This run uses the IHP SG13G2 PDK with a modified .lib file. The gates' delay, capacitance and power values were changed, so the results differ from those of the original IHP SG13G2. The other PDK files (.lef, .gds, wire RC) are unchanged.

File: config.mk
export PLATFORM = ihp-sg13g2
export DESIGN_NAME = nasti_lite_write_arbiter
export DESIGN_NICKNAME = d
export VERILOG_FILES = /design/src/rtl/nasti_lite_pkg.sv /design/src/rtl/nasti_lite_write_arbiter_rr.sv /design/src/rtl/nasti_lite_write_arbiter.sv
export SDC_FILE = /design/constraint.sdc
export NUM_CORES = 1
export LEC_CHECK = 0
export ABC_AREA = 1
export BUFFER_PORTS_ARGS = -buffer_cell sg13g2_buf_2
export CORE_MARGIN = 20
export CORE_UTILIZATION = 32
export CTS_CLUSTER_DIAMETER = 40
export CTS_CLUSTER_SIZE = 7
export DETAILED_ROUTE_END_ITERATION = 8
export LIB_FILES = /design/modified/sg13g2_stdcell_typ_1p20V_25C.lib
export PLACE_DENSITY = 0.88
export SETUP_SLACK_MARGIN = 0.5
export SYNTH_ARGS = -nofsm -noshare
export SYNTH_HDL_FRONTEND = slang
export SYNTH_SLANG_ARGS = --single-unit
File: constraint.sdc
create_clock -name clk -period 0.9 [get_ports clk]
set_input_delay 0.09 -clock clk [delete_from_list [all_inputs] [get_ports clk]]
set_output_delay 0.09 -clock clk [all_outputs]
set_load 0.03 [all_outputs]
File: src/rtl/nasti_lite_pkg.sv
// Shared types and helpers for the nasti-lite write arbiter.
package nasti_lite_pkg;

    typedef enum logic [1:0] {
        ST_IDLE = 2'd0,
        ST_ADDR = 2'd1,
        ST_RESP = 2'd2
    } state_e;

    // Upper bound on requesters; the search helper works on this fixed width.
    localparam int MAX_MASTER = 8;

    // Round-robin find-first: lowest offset from ptr (with wrap) whose req bit is set.
    // Returns {valid, index}. Only the first n request bits take part.
    function automatic logic [3:0] rr_find_first(input logic [MAX_MASTER-1:0] req,
                                                 input logic [2:0]            ptr,
                                                 input int                    n);
        logic [3:0] res;
        int         idx;
        res = '0;
        // Walk offsets high to low so the smallest matching offset wins last.
        for (int k = MAX_MASTER - 1; k >= 0; k--) begin
            if (k < n) begin
                idx = (int'(ptr) + k) % n;
                if (req[idx[2:0]]) res = {1'b1, idx[2:0]};
            end
        end
        return res;
    endfunction

endpackage

File: src/rtl/nasti_lite_write_arbiter_rr.sv
// Round-robin priority search over the AW valid bits.
module rr_arbiter
    import nasti_lite_pkg::*;
#(
    parameter int N  = 2,
    parameter int IW = 1
) (
    input  logic [N-1:0]  req_i,
    input  logic [IW-1:0] ptr_i,
    output logic [IW-1:0] grant_o,
    output logic          valid_o
);

    logic [MAX_MASTER-1:0] req_pad;
    logic [3:0]            res;

    // Zero-extend the request vector and run the shared search.
    always_comb begin
        req_pad        = '0;
        req_pad[N-1:0] = req_i;
        res            = rr_find_first(req_pad, 3'(ptr_i), N);
    end

    assign grant_o = res[IW-1:0];
    assign valid_o = res[3];

endmodule

File: src/rtl/nasti_lite_write_arbiter.sv
// N-to-1 nasti-lite write arbiter: one outstanding transaction, round-robin grant.
module nasti_lite_write_arbiter
    import nasti_lite_pkg::*;
#(
    parameter int N_MASTER        = 2,
    parameter int ID_WIDTH        = 4,
    parameter int ADDR_WIDTH      = 13,
    parameter int LITE_DATA_WIDTH = 32
) (
    input  logic                              clk,
    input  logic                              rstn,
    input  logic [N_MASTER*ID_WIDTH-1:0]        m_aw_id,
    input  logic [N_MASTER*ADDR_WIDTH-1:0]      m_aw_addr,
    input  logic [N_MASTER*3-1:0]               m_aw_prot,
    input  logic [N_MASTER-1:0]                 m_aw_valid,
    output logic [N_MASTER-1:0]                 m_aw_ready,
    input  logic [N_MASTER*LITE_DATA_WIDTH-1:0] m_w_data,
    input  logic [N_MASTER*LITE_DATA_WIDTH/8-1:0] m_w_strb,
    input  logic [N_MASTER-1:0]                 m_w_valid,
    output logic [N_MASTER-1:0]                 m_w_ready,
    output logic [ID_WIDTH-1:0]                 m_b_id,
    output logic [1:0]                          m_b_resp,
    output logic [N_MASTER-1:0]                 m_b_valid,
    input  logic [N_MASTER-1:0]                 m_b_ready,
    output logic [ID_WIDTH-1:0]                 s_aw_id,
    output logic [ADDR_WIDTH-1:0]               s_aw_addr,
    output logic [2:0]                          s_aw_prot,
    output logic                                s_aw_valid,
    input  logic                                s_aw_ready,
    output logic [LITE_DATA_WIDTH-1:0]          s_w_data,
    output logic [LITE_DATA_WIDTH/8-1:0]        s_w_strb,
    output logic                                s_w_valid,
    input  logic                                s_w_ready,
    input  logic [ID_WIDTH-1:0]                 s_b_id,
    input  logic [1:0]                          s_b_resp,
    input  logic                                s_b_valid,
    output logic                                s_b_ready
);

    localparam int GW     = (N_MASTER > 1) ? $clog2(N_MASTER) : 1;
    localparam int STRB_W = LITE_DATA_WIDTH / 8;

    state_e          state_q, state_d;
    logic [GW-1:0]   grant_q, grant_d;
    logic [GW-1:0]   rr_ptr_q, rr_ptr_d;
    logic            aw_done_q, aw_done_d;
    logic            w_done_q, w_done_d;
    logic [GW-1:0]   arb_grant;
    logic            arb_valid;
    logic            aw_hs, w_hs, b_hs;

    rr_arbiter #(.N(N_MASTER), .IW(GW)) u_rr (
        .req_i   (m_aw_valid),
        .ptr_i   (rr_ptr_q),
        .grant_o (arb_grant),
        .valid_o (arb_valid)
    );

    // Route the granted master onto the slave side; gate handshakes by state and done flags.
    always_comb begin
        s_aw_id    = m_aw_id[grant_q*ID_WIDTH +: ID_WIDTH];
        s_aw_addr  = m_aw_addr[grant_q*ADDR_WIDTH +: ADDR_WIDTH];
        s_aw_prot  = m_aw_prot[grant_q*3 +: 3];
        s_w_data   = m_w_data[grant_q*LITE_DATA_WIDTH +: LITE_DATA_WIDTH];
        s_w_strb   = m_w_strb[grant_q*STRB_W +: STRB_W];
        s_aw_valid = 1'b0;
        s_w_valid  = 1'b0;
        s_b_ready  = 1'b0;
        m_aw_ready = '0;
        m_w_ready  = '0;
        m_b_valid  = '0;
        case (state_q)
            ST_ADDR: begin
                s_aw_valid          = m_aw_valid[grant_q] && !aw_done_q;
                m_aw_ready[grant_q] = s_aw_ready && !aw_done_q;
                s_w_valid           = m_w_valid[grant_q] && !w_done_q;
                m_w_ready[grant_q]  = s_w_ready && !w_done_q;
            end
            ST_RESP: begin
                m_b_valid[grant_q] = s_b_valid;
                s_b_ready          = m_b_ready[grant_q];
            end
            default: ;
        endcase
    end

    assign m_b_id   = s_b_id;
    assign m_b_resp = s_b_resp;
    assign aw_hs    = s_aw_valid && s_aw_ready;
    assign w_hs     = s_w_valid && s_w_ready;
    assign b_hs     = s_b_valid && s_b_ready;

    // Next-state: grant in IDLE, wait for both AW and W in ADDR, release on B.
    always_comb begin
        state_d   = state_q;
        grant_d   = grant_q;
        rr_ptr_d  = rr_ptr_q;
        aw_done_d = aw_done_q;
        w_done_d  = w_done_q;
        case (state_q)
            ST_IDLE: begin
                if (arb_valid) begin
                    grant_d = arb_grant;
                    state_d = ST_ADDR;
                end
            end
            ST_ADDR: begin
                aw_done_d = aw_done_q || aw_hs;
                w_done_d  = w_done_q || w_hs;
                if ((aw_done_q || aw_hs) && (w_done_q || w_hs)) begin
                    aw_done_d = 1'b0;
                    w_done_d  = 1'b0;
                    state_d   = ST_RESP;
                end
            end
            ST_RESP: begin
                if (b_hs) begin
                    state_d  = ST_IDLE;
                    rr_ptr_d = (grant_q == GW'(N_MASTER - 1)) ? '0 : grant_q + 1'b1;
                end
            end
            default: state_d = ST_IDLE;
        endcase
    end

    // State registers; reset abandons any transaction in flight.
    always_ff @(posedge clk or negedge rstn) begin
        if (!rstn) begin
            state_q   <= ST_IDLE;
            grant_q   <= '0;
            rr_ptr_q  <= '0;
            aw_done_q <= 1'b0;
            w_done_q  <= 1'b0;
        end else begin
            state_q   <= state_d;
            grant_q   <= grant_d;
            rr_ptr_q  <= rr_ptr_d;
            aw_done_q <= aw_done_d;
            w_done_q  <= w_done_d;
        end
    end

endmodule

File: ihp-sg13g2_excerpts/config.mk
# Some lines of ihp-sg13g2/config.mk
# The design's config.mk overrides what is set with ?=.
export DONT_USE_CELLS += \
sg13g2_lgcp_1 \
sg13g2_sighold \
sg13g2_slgcp_1 \
sg13g2_dfrbp_2
export CORE_MARGIN ?= 17.5
export PLACE_DENSITY ?= 0.65
export MIN_ROUTING_LAYER    ?= Metal2
export MAX_ROUTING_LAYER    ?= Metal5
File: ihp-sg13g2_excerpts/tech.lef
# Some lines of ihp-sg13g2/lef/sg13g2_tech.lef
LAYER Metal1
  TYPE ROUTING ;
  DIRECTION HORIZONTAL ;
  PITCH 0.42 ;
  WIDTH 0.16 ;
END Metal1
LAYER Metal2
  TYPE ROUTING ;
  DIRECTION VERTICAL ;
  PITCH 0.48 ;
  WIDTH 0.20 ;
END Metal2
LAYER Metal3
  TYPE ROUTING ;
  DIRECTION HORIZONTAL ;
  PITCH 0.42 ;
  WIDTH 0.20 ;
END Metal3
LAYER Metal4
  TYPE ROUTING ;
  DIRECTION VERTICAL ;
  PITCH 0.48 ;
  WIDTH 0.20 ;
END Metal4
LAYER Metal5
  TYPE ROUTING ;
  DIRECTION HORIZONTAL ;
  PITCH 0.42 ;
  WIDTH 0.20 ;
END Metal5
# Some lines of ihp-sg13g2/lef/sg13g2_stdcell.lef
SITE CoreSite
  CLASS CORE ;
  SIZE 0.48 BY 3.78 ;
END CoreSite
File: ihp-sg13g2_excerpts/setRC.tcl
# Some lines of ihp-sg13g2/setRC.tcl
# kohm/um and pF/um, for estimates until the routed wires are extracted.
set_layer_rc -layer Metal2 -resistance 2.53519E-03 -capacitance 1.69121E-04
set_layer_rc -layer Metal3 -resistance 1.54329E-03 -capacitance 1.82832E-04
set_layer_rc -layer Metal4 -resistance 6.31424E-04 -capacitance 1.66454E-04
set_layer_rc -layer Metal5 -resistance 6.84051E-04 -capacitance 8.57431E-05
set_wire_rc -signal -resistance 2.07259E-03 -capacitance 1.73072E-04
set_wire_rc -clock -resistance 2.48603E-03 -capacitance 1.44812E-04
File: ihp-sg13g2_excerpts/modified/cells.lib
/* Modified .lib (not the original IHP SG13G2 values) */
/* An excerpt, not the whole library; the values are the modified ones that the flow read. Cells:
   for some kinds of gate, the type with the most instances after synthesis of run 1. It also covers
   part of the worst setup path after layout of run 1. Delay tables are given for some arcs of that
   path, cut to the rows and columns near its slews and loads. Further tables are examples, with
   their first few index points only. Other cells, attributes and tables are omitted. */
/* /design/modified/sg13g2_stdcell_typ_1p20V_25C.lib (modified) */
library (sg13g2_stdcell_typ_1p20V_25C) {
  delay_model : table_lookup;
  capacitive_load_unit (1,pf);
  leakage_power_unit : "1pW";
  time_unit : "1ns";
  voltage_unit : "1V";
  nom_voltage : 1.2;
  power_lut_template (POWER_7x7ds1) {
    variable_1 : input_transition_time;
    variable_2 : total_output_net_capacitance;
  }
  lu_table_template (TIMING_DELAY_7x7ds1) {
    variable_1 : input_net_transition;
    variable_2 : total_output_net_capacitance;
  }
  power_lut_template (passive_POWER_7x1ds1) {
    variable_1 : input_transition_time;
  }
  cell (sg13g2_a21oi_1) {
    area : 9.072;
    cell_leakage_power : 70.9757;
    pin (Y) {
      direction : "output";
      function : "!((A1*A2)+B1)";
      max_capacitance : 0.3;
      timing () {
        related_pin : "A1";
        timing_sense : negative_unate;
        timing_type : combinational;
        cell_rise (TIMING_DELAY_7x7ds1) {
          index_1 ("0.0186, 0.0966, 0.174");
          index_2 ("0.001, 0.0234");
          values ( \
            "0.0567613, 0.216231", \
            "0.0879038, 0.255506", \
            "0.104951, 0.288527" \
          );
        }
      }
    }
    pin (A1) {
      direction : "input";
      capacitance : 0.00316462;
      rise_capacitance : 0.00313522;
      fall_capacitance : 0.00319402;
    }
    pin (A2) {
      direction : "input";
      capacitance : 0.00320196;
      rise_capacitance : 0.00325061;
      fall_capacitance : 0.00315332;
    }
    pin (B1) {
      direction : "input";
      capacitance : 0.0030222;
      rise_capacitance : 0.00309624;
      fall_capacitance : 0.00294818;
    }
  }
  cell (sg13g2_buf_2) {
    area : 9.072;
    cell_leakage_power : 118.004;
    pin (X) {
      direction : "output";
      function : "A";
      max_capacitance : 0.6;
    }
    pin (A) {
      direction : "input";
      capacitance : 0.00230495;
      rise_capacitance : 0.00234344;
      fall_capacitance : 0.00226646;
    }
  }
  cell (sg13g2_buf_8) {
    area : 23.5872;
    pin (X) {
      direction : "output";
      function : "A";
      max_capacitance : 2.4;
      timing () {
        related_pin : "A";
        timing_sense : positive_unate;
        timing_type : combinational;
        cell_fall (TIMING_DELAY_7x7ds1) {
          index_1 ("0.0186, 0.0966, 0.174");
          index_2 ("0.001, 0.1872");
          values ( \
            "0.064932, 0.132442", \
            "0.103204, 0.17196", \
            "0.128685, 0.19967" \
          );
        }
      }
    }
    pin (A) {
      direction : "input";
      capacitance : 0.00753789;
      rise_capacitance : 0.00766379;
      fall_capacitance : 0.00741199;
    }
  }
  cell (sg13g2_dfrbpq_1) {
    area : 48.9888;
    cell_leakage_power : 357.361;
    pin (Q) {
      direction : "output";
      function : "IQ";
      max_capacitance : 0.3;
    }
    pin (CLK) {
      direction : "input";
      capacitance : 0.00326822;
      rise_capacitance : 0.00350383;
      fall_capacitance : 0.00299334;
      internal_power () {
        rise_power (passive_POWER_7x1ds1) {
          index_1 ("0.0186, 0.0966");
          values ( \
            "0.00673855, 0.0065029" \
          );
        }
      }
    }
    pin (D) {
      direction : "input";
      capacitance : 0.00167515;
      rise_capacitance : 0.00166325;
      fall_capacitance : 0.00168707;
    }
    pin (RESET_B) {
      direction : "input";
      capacitance : 0.00600226;
      rise_capacitance : 0.00601398;
      fall_capacitance : 0.00599249;
    }
    ff (IQ,IQN) {
      clear : "RESET_B'";
      clocked_on : "CLK";
      next_state : "D";
    }
  }
  cell (sg13g2_dfrbpq_2) {
    area : 50.8032;
    pin (Q) {
      direction : "output";
      function : "IQ";
      max_capacitance : 0.6;
      timing () {
        related_pin : "CLK";
        timing_sense : non_unate;
        timing_type : rising_edge;
        cell_fall (TIMING_DELAY_7x7ds1) {
          index_1 ("0.0186, 0.0966");
          index_2 ("0.001, 0.0468, 0.078");
          values ( \
            "0.16346, 0.224586, 0.258943", \
            "0.200286, 0.261341, 0.295736" \
          );
        }
      }
    }
    pin (CLK) {
      direction : "input";
      capacitance : 0.00327929;
      rise_capacitance : 0.0035153;
      fall_capacitance : 0.00300394;
    }
    pin (D) {
      direction : "input";
      capacitance : 0.00167947;
      rise_capacitance : 0.00166773;
      fall_capacitance : 0.00169122;
    }
    pin (RESET_B) {
      direction : "input";
      capacitance : 0.00605425;
      rise_capacitance : 0.00606647;
      fall_capacitance : 0.00604407;
    }
    ff (IQ,IQN) {
      clear : "RESET_B'";
      clocked_on : "CLK";
      next_state : "D";
    }
  }
  cell (sg13g2_inv_1) {
    area : 5.4432;
    cell_leakage_power : 40.322;
    pin (Y) {
      direction : "output";
      function : "!(A)";
      max_capacitance : 0.3;
    }
    pin (A) {
      direction : "input";
      capacitance : 0.00329757;
      rise_capacitance : 0.00335708;
      fall_capacitance : 0.00323807;
    }
  }
  cell (sg13g2_inv_2) {
    area : 7.2576;
    pin (Y) {
      direction : "output";
      function : "!(A)";
      max_capacitance : 0.6;
      timing () {
        related_pin : "A";
        timing_sense : negative_unate;
        timing_type : combinational;
        cell_fall (TIMING_DELAY_7x7ds1) {
          index_1 ("0.0186, 0.0966, 0.174");
          index_2 ("0.001, 0.0468, 0.078");
          values ( \
            "0.0155725, 0.0645002, 0.0955404", \
            "0.0307963, 0.105524, 0.139536", \
            "0.038666, 0.136071, 0.176051" \
          );
        }
      }
    }
    pin (A) {
      direction : "input";
      capacitance : 0.00652611;
      rise_capacitance : 0.00664286;
      fall_capacitance : 0.00640935;
    }
  }
  cell (sg13g2_mux2_1) {
    area : 18.144;
    cell_leakage_power : 172.437;
    pin (X) {
      direction : "output";
      function : "(!S*A0)+(S*A1)";
      max_capacitance : 0.3;
      timing () {
        related_pin : "A0";
        timing_sense : positive_unate;
        timing_type : combinational;
        cell_rise (TIMING_DELAY_7x7ds1) {
          index_1 ("0.0186, 0.0966");
          index_2 ("0.001, 0.0234");
          values ( \
            "0.0917597, 0.173782", \
            "0.133007, 0.215416" \
          );
        }
      }
      internal_power () {
        related_pin : "S";
        rise_power (POWER_7x7ds1) {
          index_1 ("0.0186, 0.0966");
          index_2 ("0.001, 0.0234, 0.039");
          values ( \
            "0.0104383, 0.010876, 0.0109076", \
            "0.0103332, 0.0107487, 0.0108159" \
          );
        }
      }
    }
    pin (A0) {
      direction : "input";
      capacitance : 0.00275274;
      rise_capacitance : 0.00279478;
      fall_capacitance : 0.0027107;
    }
    pin (A1) {
      direction : "input";
      capacitance : 0.00285576;
      rise_capacitance : 0.00289763;
      fall_capacitance : 0.0028139;
    }
    pin (S) {
      direction : "input";
      capacitance : 0.00499981;
      rise_capacitance : 0.00504562;
      fall_capacitance : 0.00495399;
    }
  }
  cell (sg13g2_nand2_2) {
    area : 10.8864;
    cell_leakage_power : 139.718;
    pin (Y) {
      direction : "output";
      function : "!(A*B)";
      max_capacitance : 0.6;
      timing () {
        related_pin : "A";
        timing_sense : negative_unate;
        timing_type : combinational;
        cell_rise (TIMING_DELAY_7x7ds1) {
          index_1 ("0.0186, 0.0966, 0.174");
          index_2 ("0.001, 0.0468");
          values ( \
            "0.0241249, 0.102298", \
            "0.0459868, 0.152635", \
            "0.0565501, 0.192296" \
          );
        }
      }
    }
    pin (A) {
      direction : "input";
      capacitance : 0.00698952;
      rise_capacitance : 0.00710528;
      fall_capacitance : 0.00687379;
    }
    pin (B) {
      direction : "input";
      capacitance : 0.00714141;
      rise_capacitance : 0.00744039;
      fall_capacitance : 0.00684244;
    }
  }
  cell (sg13g2_nor2_1) {
    area : 7.2576;
    cell_leakage_power : 43.9495;
    pin (Y) {
      direction : "output";
      function : "!(A+B)";
      max_capacitance : 0.3;
      internal_power () {
        related_pin : "B";
        rise_power (POWER_7x7ds1) {
          index_1 ("0.0186, 0.0966, 0.174");
          index_2 ("0.001, 0.0234, 0.039");
          values ( \
            "0.00221144, 0.00262507, 0.00262755", \
            "0.00212886, 0.0023743, 0.00240947", \
            "0.00228141, 0.00235241, 0.00237126" \
          );
        }
      }
    }
    pin (A) {
      direction : "input";
      capacitance : 0.00264539;
      rise_capacitance : 0.0026206;
      fall_capacitance : 0.00267019;
    }
    pin (B) {
      direction : "input";
      capacitance : 0.00253958;
      rise_capacitance : 0.00260371;
      fall_capacitance : 0.00247545;
    }
  }
  cell (sg13g2_nor2b_2) {
    area : 12.7008;
    pin (Y) {
      direction : "output";
      function : "!(A+!B_N)";
      max_capacitance : 0.6;
      timing () {
        related_pin : "B_N";
        timing_sense : positive_unate;
        timing_type : combinational;
        cell_fall (TIMING_DELAY_7x7ds1) {
          index_1 ("0.0186, 0.0966, 0.174");
          index_2 ("0.001, 0.0468");
          values ( \
            "0.0560397, 0.103822", \
            "0.085472, 0.134094", \
            "0.105186, 0.154924" \
          );
        }
      }
    }
    pin (A) {
      direction : "input";
      capacitance : 0.00493434;
      rise_capacitance : 0.00507034;
      fall_capacitance : 0.00479834;
    }
    pin (B_N) {
      direction : "input";
      capacitance : 0.00233201;
      rise_capacitance : 0.00237077;
      fall_capacitance : 0.00229325;
    }
  }
}
Results with the modified .lib:
---- Use of the excerpt's cells after synthesis of run 1 ----
cells by type
  cell             number  area (um^2)
  mux2_1           56      1016.1
  inv_1            19      103.4
  nor2_1           18      130.6
  dfrbpq_1         6       293.9
  buf_2            6       54.4
  a21oi_1          5       45.4
  nor2b_2          2       25.4
  inv_2            2       14.5
  buf_8            1       23.6
  nand2_2          1       10.9
  other types (8)  32      322.9
  all cells        148     2041.2

---- Slew, load and delay along the final worst setup path of run 1 ----
Loads are pin plus wire capacitance. Wire resistance can move a delay away from a plain table lookup.
start of the path
  kind .................................... register -> register
  launch clock arrival .................... 0.1596 ns
arc by arc
  cell      timing arc  transitions   wire delay to the input (ns)  input slew (ns)  load capacitance (pF)  arc delay (ns)
  dfrbpq_2  CLK to Q    rise to fall  0.0000                        0.0324           0.0393                 0.2209
  buf_8     A to X      fall to fall  0.0002                        0.0713           0.0626                 0.1133
  buf_8     A to X      fall to fall  0.0002                        0.0400           0.0092                 0.0784
  nor2_2    B to Y      fall to rise  0.0002                        0.0205           0.0080                 0.0424
  nor2_2    B to Y      rise to fall  0.0001                        0.0411           0.0113                 0.0326
  nor3_2    B to Y      fall to rise  0.0001                        0.0267           0.0140                 0.1004
  nor2_1    B to Y      rise to fall  0.0002                        0.0961           0.0074                 0.0518
  nor2_2    B to Y      fall to rise  0.0001                        0.0345           0.0121                 0.0563
  inv_2     A to Y      rise to fall  0.0003                        0.0540           0.0142                 0.0398
  nor2_1    B to Y      fall to rise  0.0002                        0.0295           0.0106                 0.0770
  inv_1     A to Y      rise to fall  0.0003                        0.0831           0.0082                 0.0540
  nor2b_2   B_N to Y    fall to fall  0.0001                        0.0381           0.0088                 0.0716
end of the path
  data arrival time ....................... 1.1001 ns
  required time ........................... 0.9577 ns
  setup slack ............................. -0.1424 ns

Results with the modified .lib:
==> results of run 1 <==
==> registers in the layout, indices dropped and copies added, names as in the netlist <==
name       flops
state_q        2
grant_q        1
w_done_q       1
rr_ptr_q       1
aw_done_q      1
==> cell families after synthesis <==
| family | Yosys count | synth area share (%) |
|---|---|---|
| flip-flops | 6 | 14.4 |
| AO/OA/AOI/OAI | 6 | 2.75 |
| AND/OR/NAND/NOR | 44 | 20.3 |
| buffers and inverters | 36 | 12.8 |
| multiplexers | 56 | 49.8 |
==> cells in the mapped netlist <==
| cell | number |
|---|---|
| sg13g2_nor2b_1 | 3 |
| sg13g2_inv_1 | 19 |
| sg13g2_nand2_2 | 1 |
| sg13g2_nor2b_2 | 2 |
| sg13g2_buf_1 | 6 |
| sg13g2_buf_2 | 6 |
| sg13g2_buf_8 | 1 |
| sg13g2_inv_4 | 2 |
| sg13g2_nor2_1 | 18 |
| sg13g2_dfrbpq_1 | 6 |
| sg13g2_mux2_1 | 56 |
| sg13g2_a21oi_1 | 5 |
| sg13g2_nor4_1 | 1 |
| sg13g2_nor3_1 | 8 |
| sg13g2_nor2_2 | 8 |
| sg13g2_nor3_2 | 3 |
| sg13g2_inv_2 | 2 |
| sg13g2_a22oi_1 | 1 |
==> final cells by class <==
cell class	count	area, µm²	share of cell area (%)
clock buffer	3	43.5	0.820
inverter	23	151	2.84
multi-input combinational	106	1690	31.9
sequential	6	299	5.64
timing repair buffer	229	3120	58.8
==> path summary, 6_finish.rpt <==
path,start,end
setup / recovery,grant_q,state_q[1]
hold / removal,rstn,state_q[1]
setup reg to reg,grant_q,state_q[1]
hold reg to reg,rr_ptr_q,rr_ptr_q
max in group asynchronous,rstn,grant_q
min in group clk,s_b_id[3],m_b_id[3]
==> cells in the final DEF (no fill, tap or decap) <==
cell,count
sg13g2_buf_2,128
sg13g2_mux2_2,56
sg13g2_buf_8,46
sg13g2_buf_4,32
sg13g2_buf_1,19
sg13g2_nor2_2,18
sg13g2_inv_1,15
sg13g2_nor3_2,9
sg13g2_nor2_1,8
sg13g2_buf_16,7
sg13g2_inv_2,5
sg13g2_inv_4,3
sg13g2_nor2b_2,3
sg13g2_a21oi_1,3
sg13g2_dfrbpq_1,3
sg13g2_dfrbpq_2,3
sg13g2_a21oi_2,2
sg13g2_nor3_1,2
sg13g2_nor2b_1,2
sg13g2_nand2_2,1
sg13g2_nor4_2,1
sg13g2_a22oi_1,1
==> per-layer routing <==
metal | vias up | GRT usage, % | share of wire, %
Metal4 | 0 | 0.336 | 6.6
Metal1 | 938 | - | -
Metal3 | 112 | 15.9 | 43
Metal2 | 1019 | 28.5 | 51
Metal5 | - | 0 | 0
==> stage by stage <==
step / std cells / cell area, µm²
after floorplan: 148 / 2280
after CTS: 361 / 5070
after detailed placement: 343 / 4030
after global placement: 343 / 4030
final: 367 / 5310
after global routing: 367 / 5310
==> where the power goes <==
| part | switching [W] | internal [W] |
|---|---|---|
| Clock | 0.0000724 | 0.000126 |
| Sequential | 0.000112 | 0.000322 |
| Combinational | 0.00239 | 0.00356 |
| Total | 0.00257 | 0.00401 |
==> timing repair <==
item	CTS	global route
endpoints found under the setup margin	71	71
resized for setup	131	22
setup buffers	15	6
pin swaps	9	7
hold endpoints to repair	0	0
==> flow_summary.json, run 1 <==
{
  "final_layout_size_suffix_gt1_share_pct": 85.6,
  "synth_top_area_share_pct": 49.8,
  "max_slew_margin_pct": 94.2,
  "yosys_warnings": 1,
  "avgRoutedWirePerCell_um": 37.9,
  "timing.clock.skew_ns": 0.00575,
  "globalRouteOverflowTotal": 0,
  "finalSetupViolCount": 68,
  "report.final.slew_viol_count": 0,
  "vdd.ir_drop.worst_v": 0.0174,
  "critical_path.slowest_cell": "sg13g2_dfrbpq_2",
  "detailedPlace.worstSlack_ns": -0.0305,
  "drt_iter0_markers": 170,
  "finish.utilization_pct": 88.1,
  "drc": 0,
  "hold_violations": 0,
  "place.detailed.hpwl_um": 9110,
  "power.density_nw_per_um2": 1240,
  "worstSetupEndpointType": "flip-flop",
  "worst_setup_hold_path_clk_slew_ns": 0.04,
  "worst-r2r-cell-count": 11,
  "post_drt_via_cell_ratio": 5.64,
  "cp_slowest_stage_delay_ns": 0.22,
  "worstPathMaxFanout": 5,
  "dieArea_um2": 14400,
  "coreArea_um2": 6020,
  "initial_utilization_pct": 33.9,
  "hp-class": "in2async",
  "final_wirelength_um": 13900,
  "layout_nets": 498,
  "via_count_of_the_first_global_routing_pass": 1934,
  "tritoncts.num_buffers": 3,
  "leakagePower_nw": 93.1,
  "required_worst_endpoint_ns": 0.96,
  "post-layout-total-power_w": 0.00658,
  "period_needed_ns": 1.04,
  "grt_antenna_before_repair": 0,
  "worstSetupPathDepth": 11,
  "timing_worst_setup_path_type": "reg2reg",
  "cts_htree_levels": 1,
  "antenna_cells_inserted": 0,
  "ys_types": 18,
  "worstMarginPinSlew_ns": 0.144,
  "setup_ws_post_layout_ns": -0.142,
  "flow.area_growth_from_synthesis_pct": 160,
  "cts_max_path_buffers": 2,
  "drv_fanout": 0,
  "path_cells": "buf_8 > buf_8 > nor2_2 > nor2_2 > nor3_2 > nor2_1 > nor2_2 > inv_2 > nor2_1 > inv_1 > nor2b_2",
  "detailroute.wirelength.metal3_um": 5910,
  "reg2reg_setup_slack_ns": -0.14,
  "gr-usage-all-layers_pct": 10.8,
  "number_of_standard_cells_after_synthesis": 148,
  "cp_data_arrival_time_ns": 1.10,
  "worst_skew_pair.late_latency_ns": 0.17,
  "maxCapViolCount": 0,
  "synth.ff_latch_count": 6,
  "clock_tree_from_tritoncts": "done",
  "die_h_um": 120,
  "metal2Wirelength_um": 7070,
  "clockRootBuffer": "sg13g2_buf_4",
  "placementRows": 20,
  "rsz0062_at_grt": "true",
  "netlist_top_cells_area": "sg13g2_mux2_1, sg13g2_dfrbpq_1, sg13g2_nor2_1",
  "number_of_clock_sinks": 6,
  "netlist.top_cell.by_area": "sg13g2_mux2_1",
  "grt_pass1_wl_um": 16300,
  "worst_hold_slack_ns": 0.174,
  "io-pin-count": 200,
  "finalWeightedCongestion": 0.588,
  "hold_buffers": 0,
  "synth.cell_area_um2": 2040,
  "syn_avg_cell_area_um2": 13.8,
  "grt_max_degree": 9,
  "vias": 2069,
  "tap_cells": 0,
  "fillCellCount": 155,
  "outcome": "finished with violations",
  "min_period_over_period_pct": 116,
  "critical-path-top-delay-family": "simple AND/OR/NAND/NOR gates",
  "synth-seq-area-share_pct": 14.4,
  "syn_nets": 277,
  "critical_path.startpoint_type": "flip-flop",
  "max_clock_freq_mhz": 959,
  "final.setup.tns_ns": -6.52,
  "die-width_um": 120,
  "detailroute.wirelength.metal4_um": 913,
  "portBuffers": 187,
  "route.antenna.remaining_nets": 0,
  "cp.buffers_inverters": 4,
  "failed_checks": "setup timing",
  "drt_first_pass_iters": 4,
  "crit_path_frequent_cell": "sg13g2_nor2_2"
}
Power figures use the tool's default switching activity.
==> run 2, diff against run 1 <==
Settings changed: ABC_CLOCK_PERIOD_IN_PS set to 900, CORE_UTILIZATION 32 to 33, PLACE_DENSITY 0.88 to 0.89, SYNTH_HIERARCHICAL set to 1.
Results with the modified .lib:
==> flow_summary.json, run 2 <==
{
  "io-pin-count": 200,
  "worst_setup_hold_path_clk_slew_ns": 0.04,
  "layout_nets": 504,
  "synthMostInstantiatedCell": "sg13g2_mux2_1",
  "hold_buffers": 0,
  "worstMarginPinSlew_ns": 0.188,
  "timing.clock.skew_ns": 0.00209,
  "portBuffers": 187,
  "number_of_flip_flops_under_the_largest_register_name": 2,
  "hp-class": "in2async",
  "setup_ws_post_layout_ns": -0.241,
  "worst_skew_pair.late_latency_ns": 0.17,
  "critical_path.startpoint_type": "flip-flop",
  "yosys_warnings": 4,
  "die_h_um": 120,
  "globalRouteOverflowTotal": 0,
  "number_of_clock_sinks": 6,
  "leakagePower_nw": 90.6,
  "final_wirelength_um": 17000,
  "grt_antenna_before_repair": 0,
  "reg2reg_setup_slack_ns": -0.24,
  "failed_checks": "setup timing",
  "max_clock_freq_mhz": 876,
  "timing_worst_setup_path_type": "reg2reg",
  "grt_pass1_wl_um": 19100,
  "vias": 2373,
  "clockRootBuffer": "sg13g2_buf_4",
  "vdd.ir_drop.worst_v": 0.0141,
  "required_worst_endpoint_ns": 0.97,
  "final_layout_size_suffix_gt1_share_pct": 87.7,
  "gr-usage-all-layers_pct": 12.9,
  "clock_tree_from_tritoncts": "done",
  "worstPathMaxFanout": 7,
  "syn_avg_cell_area_um2": 14.3,
  "post_drt_via_cell_ratio": 6.34,
  "place.detailed.hpwl_um": 9310,
  "cts_htree_levels": 1,
  "critical_path.slowest_cell": "sg13g2_dfrbpq_2",
  "avgRoutedWirePerCell_um": 45.3,
  "route.antenna.remaining_nets": 0,
  "maxCapViolCount": 0,
  "postSynth.topFlopCell": "sg13g2_dfrbpq_1",
  "hold_violations": 0,
  "power.density_nw_per_um2": 1210,
  "synth.cell_area_um2": 2110,
  "report.final.slew_viol_count": 0,
  "finalSetupViolCount": 70,
  "cts_max_path_buffers": 2,
  "placement.cell_area_um2": 4040,
  "synthTopCellsByCount": "sg13g2_mux2_1, sg13g2_nor2_1, sg13g2_inv_1, sg13g2_nor2_2, sg13g2_nor3_1",
  "leading_cell_types_in_the_layout_fill_and_taps_excluded": "sg13g2_buf_2, sg13g2_mux2_2, sg13g2_buf_8",
  "most_frequent_standard_cell_in_the_layout_excluding_fill_and_tap_cells": "sg13g2_buf_2",
  "synth_top_area_share_pct": 48.2,
  "outcome": "finished with violations",
  "placementRows": 20,
  "min_period_over_period_pct": 127,
  "worstReg2RegEnd": "state_q[1]",
  "synth.ff_latch_count": 6,
  "worst-r2r-cell-count": 12,
  "detailroute.wirelength.metal4_um": 2240,
  "tritoncts.num_buffers": 3,
  "regMostFlops": "state_q",
  "path_cells": "buf_8 > buf_8 > buf_8 > nor2_2 > nor2_2 > nor3_2 > nor2_1 > nor2_2 > inv_2 > nor2_1 > inv_1 > nor2b_2",
  "worstSetupEndpointType": "flip-flop",
  "fillCellCount": 116,
  "synth-seq-area-share_pct": 13.9,
  "netlist_top_cells_area": "sg13g2_mux2_1, sg13g2_dfrbpq_1, sg13g2_nor2_2",
  "rsz0062_at_grt": "true",
  "final_area_um2": 5490,
  "cp_data_arrival_time_ns": 1.21,
  "detailroute.wirelength.metal3_um": 6400,
  "netlist.top_cell.by_area": "sg13g2_mux2_1",
  "area.sequential_um2": 299,
  "via_count_of_the_first_global_routing_pass": 2053,
  "tap_cells": 0,
  "metal2Wirelength_um": 8240,
  "r2r_start": "grant_q",
  "number_of_standard_cells_after_synthesis": 147,
  "flow.area_growth_from_synthesis_pct": 160,
  "syn_nets": 276,
  "worst_hold_slack_ns": 0.160,
  "cp_slowest_stage_delay_ns": 0.22,
  "dieArea_um2": 14400,
  "max_slew_margin_pct": 92.5,
  "drt_iter0_markers": 283,
  "die-width_um": 120,
  "coreArea_um2": 6020,
  "period_needed_ns": 1.14,
  "ys_types": 22,
  "initial_utilization_pct": 35.0,
  "grt_max_degree": 9,
  "drc": 0,
  "finalWeightedCongestion": 0.557,
  "drt_first_pass_iters": 4,
  "antenna_cells_inserted": 0,
  "multiInputGateArea_um2": 1740,
  "drv_fanout": 0
}
## run 2: cell count changes in the layout (fill, tap and decap cells not counted), moves of 3 or more
cell,previous run,this run
sg13g2_a21oi_1,3,0
sg13g2_buf_1,19,23
sg13g2_buf_4,32,26
sg13g2_buf_8,46,56
sg13g2_inv_1,15,11
sg13g2_nor2_1,8,5
sg13g2_nor2_2,18,21
sg13g2_nor2b_2,3,6
## run 2: worst max-delay path, delay by kind of cell, from the launching register on
family / cells / cell delay (ns)
simple gates: 7 / 0.44
buf+inv: 5 / 0.38
flops: 1 / 0.22
## run 2: report_power, final
part           switching [W]  internal (W)
Sequential          0.000107      0.000320
Combinational        0.00249       0.00351
Clock              0.0000924      0.000140
Total                0.00269       0.00397
## run 2: area by class of cell
class / count / area share [%]
timing repair buffer: 236 / 59.3
multi-input combinational: 108 / 31.7
sequential: 6 / 5.45
inverter: 20 / 2.55
clock buffer: 4 / 0.926
## run 2: cell families (layout without fill, tap and decap cells)
family,count (synthesis),after routing,synth area share (%)
and+or+nand+nor,48,48,22.1
muxes,56,56,48.2
DFF,6,6,13.9
AOI/OAI and AO/OA,4,4,1.72
buffers and inverters,33,260,14.0
## run 2: worst max path at each step
stage	cells after the start	startpoint	to	slack, ns
floorplan	13	grant_q	state_q[1]	0.13
global placement	4	grant_q	s_w_data[4]	0.05
detailed placement	4	grant_q	s_w_data[2]	0.03
CTS	4	grant_q	s_w_data[14]	-0.09
global route	12	grant_q	state_q[1]	-0.25
finish	12	grant_q	state_q[1]	-0.24
## run 2: through the flow
stage	TNS [ns]	cells	total power [W]	setup WS (ns)	utilization, %
global placement	0	338	0.00401	0.0530	67.1
floorplan	0	147	0.00297	0.133	-
global route	-10.99	374	0.00682	-0.253	91.1
finish	-8.81	374	0.00666	-0.241	91.1
CTS	-3.80	353	0.00550	-0.0893	84.0
detailed placement	0	338	0.00407	0.0314	67.1
## run 2: routing by layer
metal   global-route usage [%]  vias up  part of all wire (%)
Metal1                       -      947                     -
Metal4                    1.65       10                    13
Metal5                       0        -                  0.47
Metal3                    17.0      245                    38
Metal2                    35.5     1171                    49
## run 2: repair_timing
item,CTS,global route
endpoints found under the hold margin,0,0
setup buffers,11,21
pin swaps,10,11
resized for setup,130,30
endpoints found under the setup margin,71,71
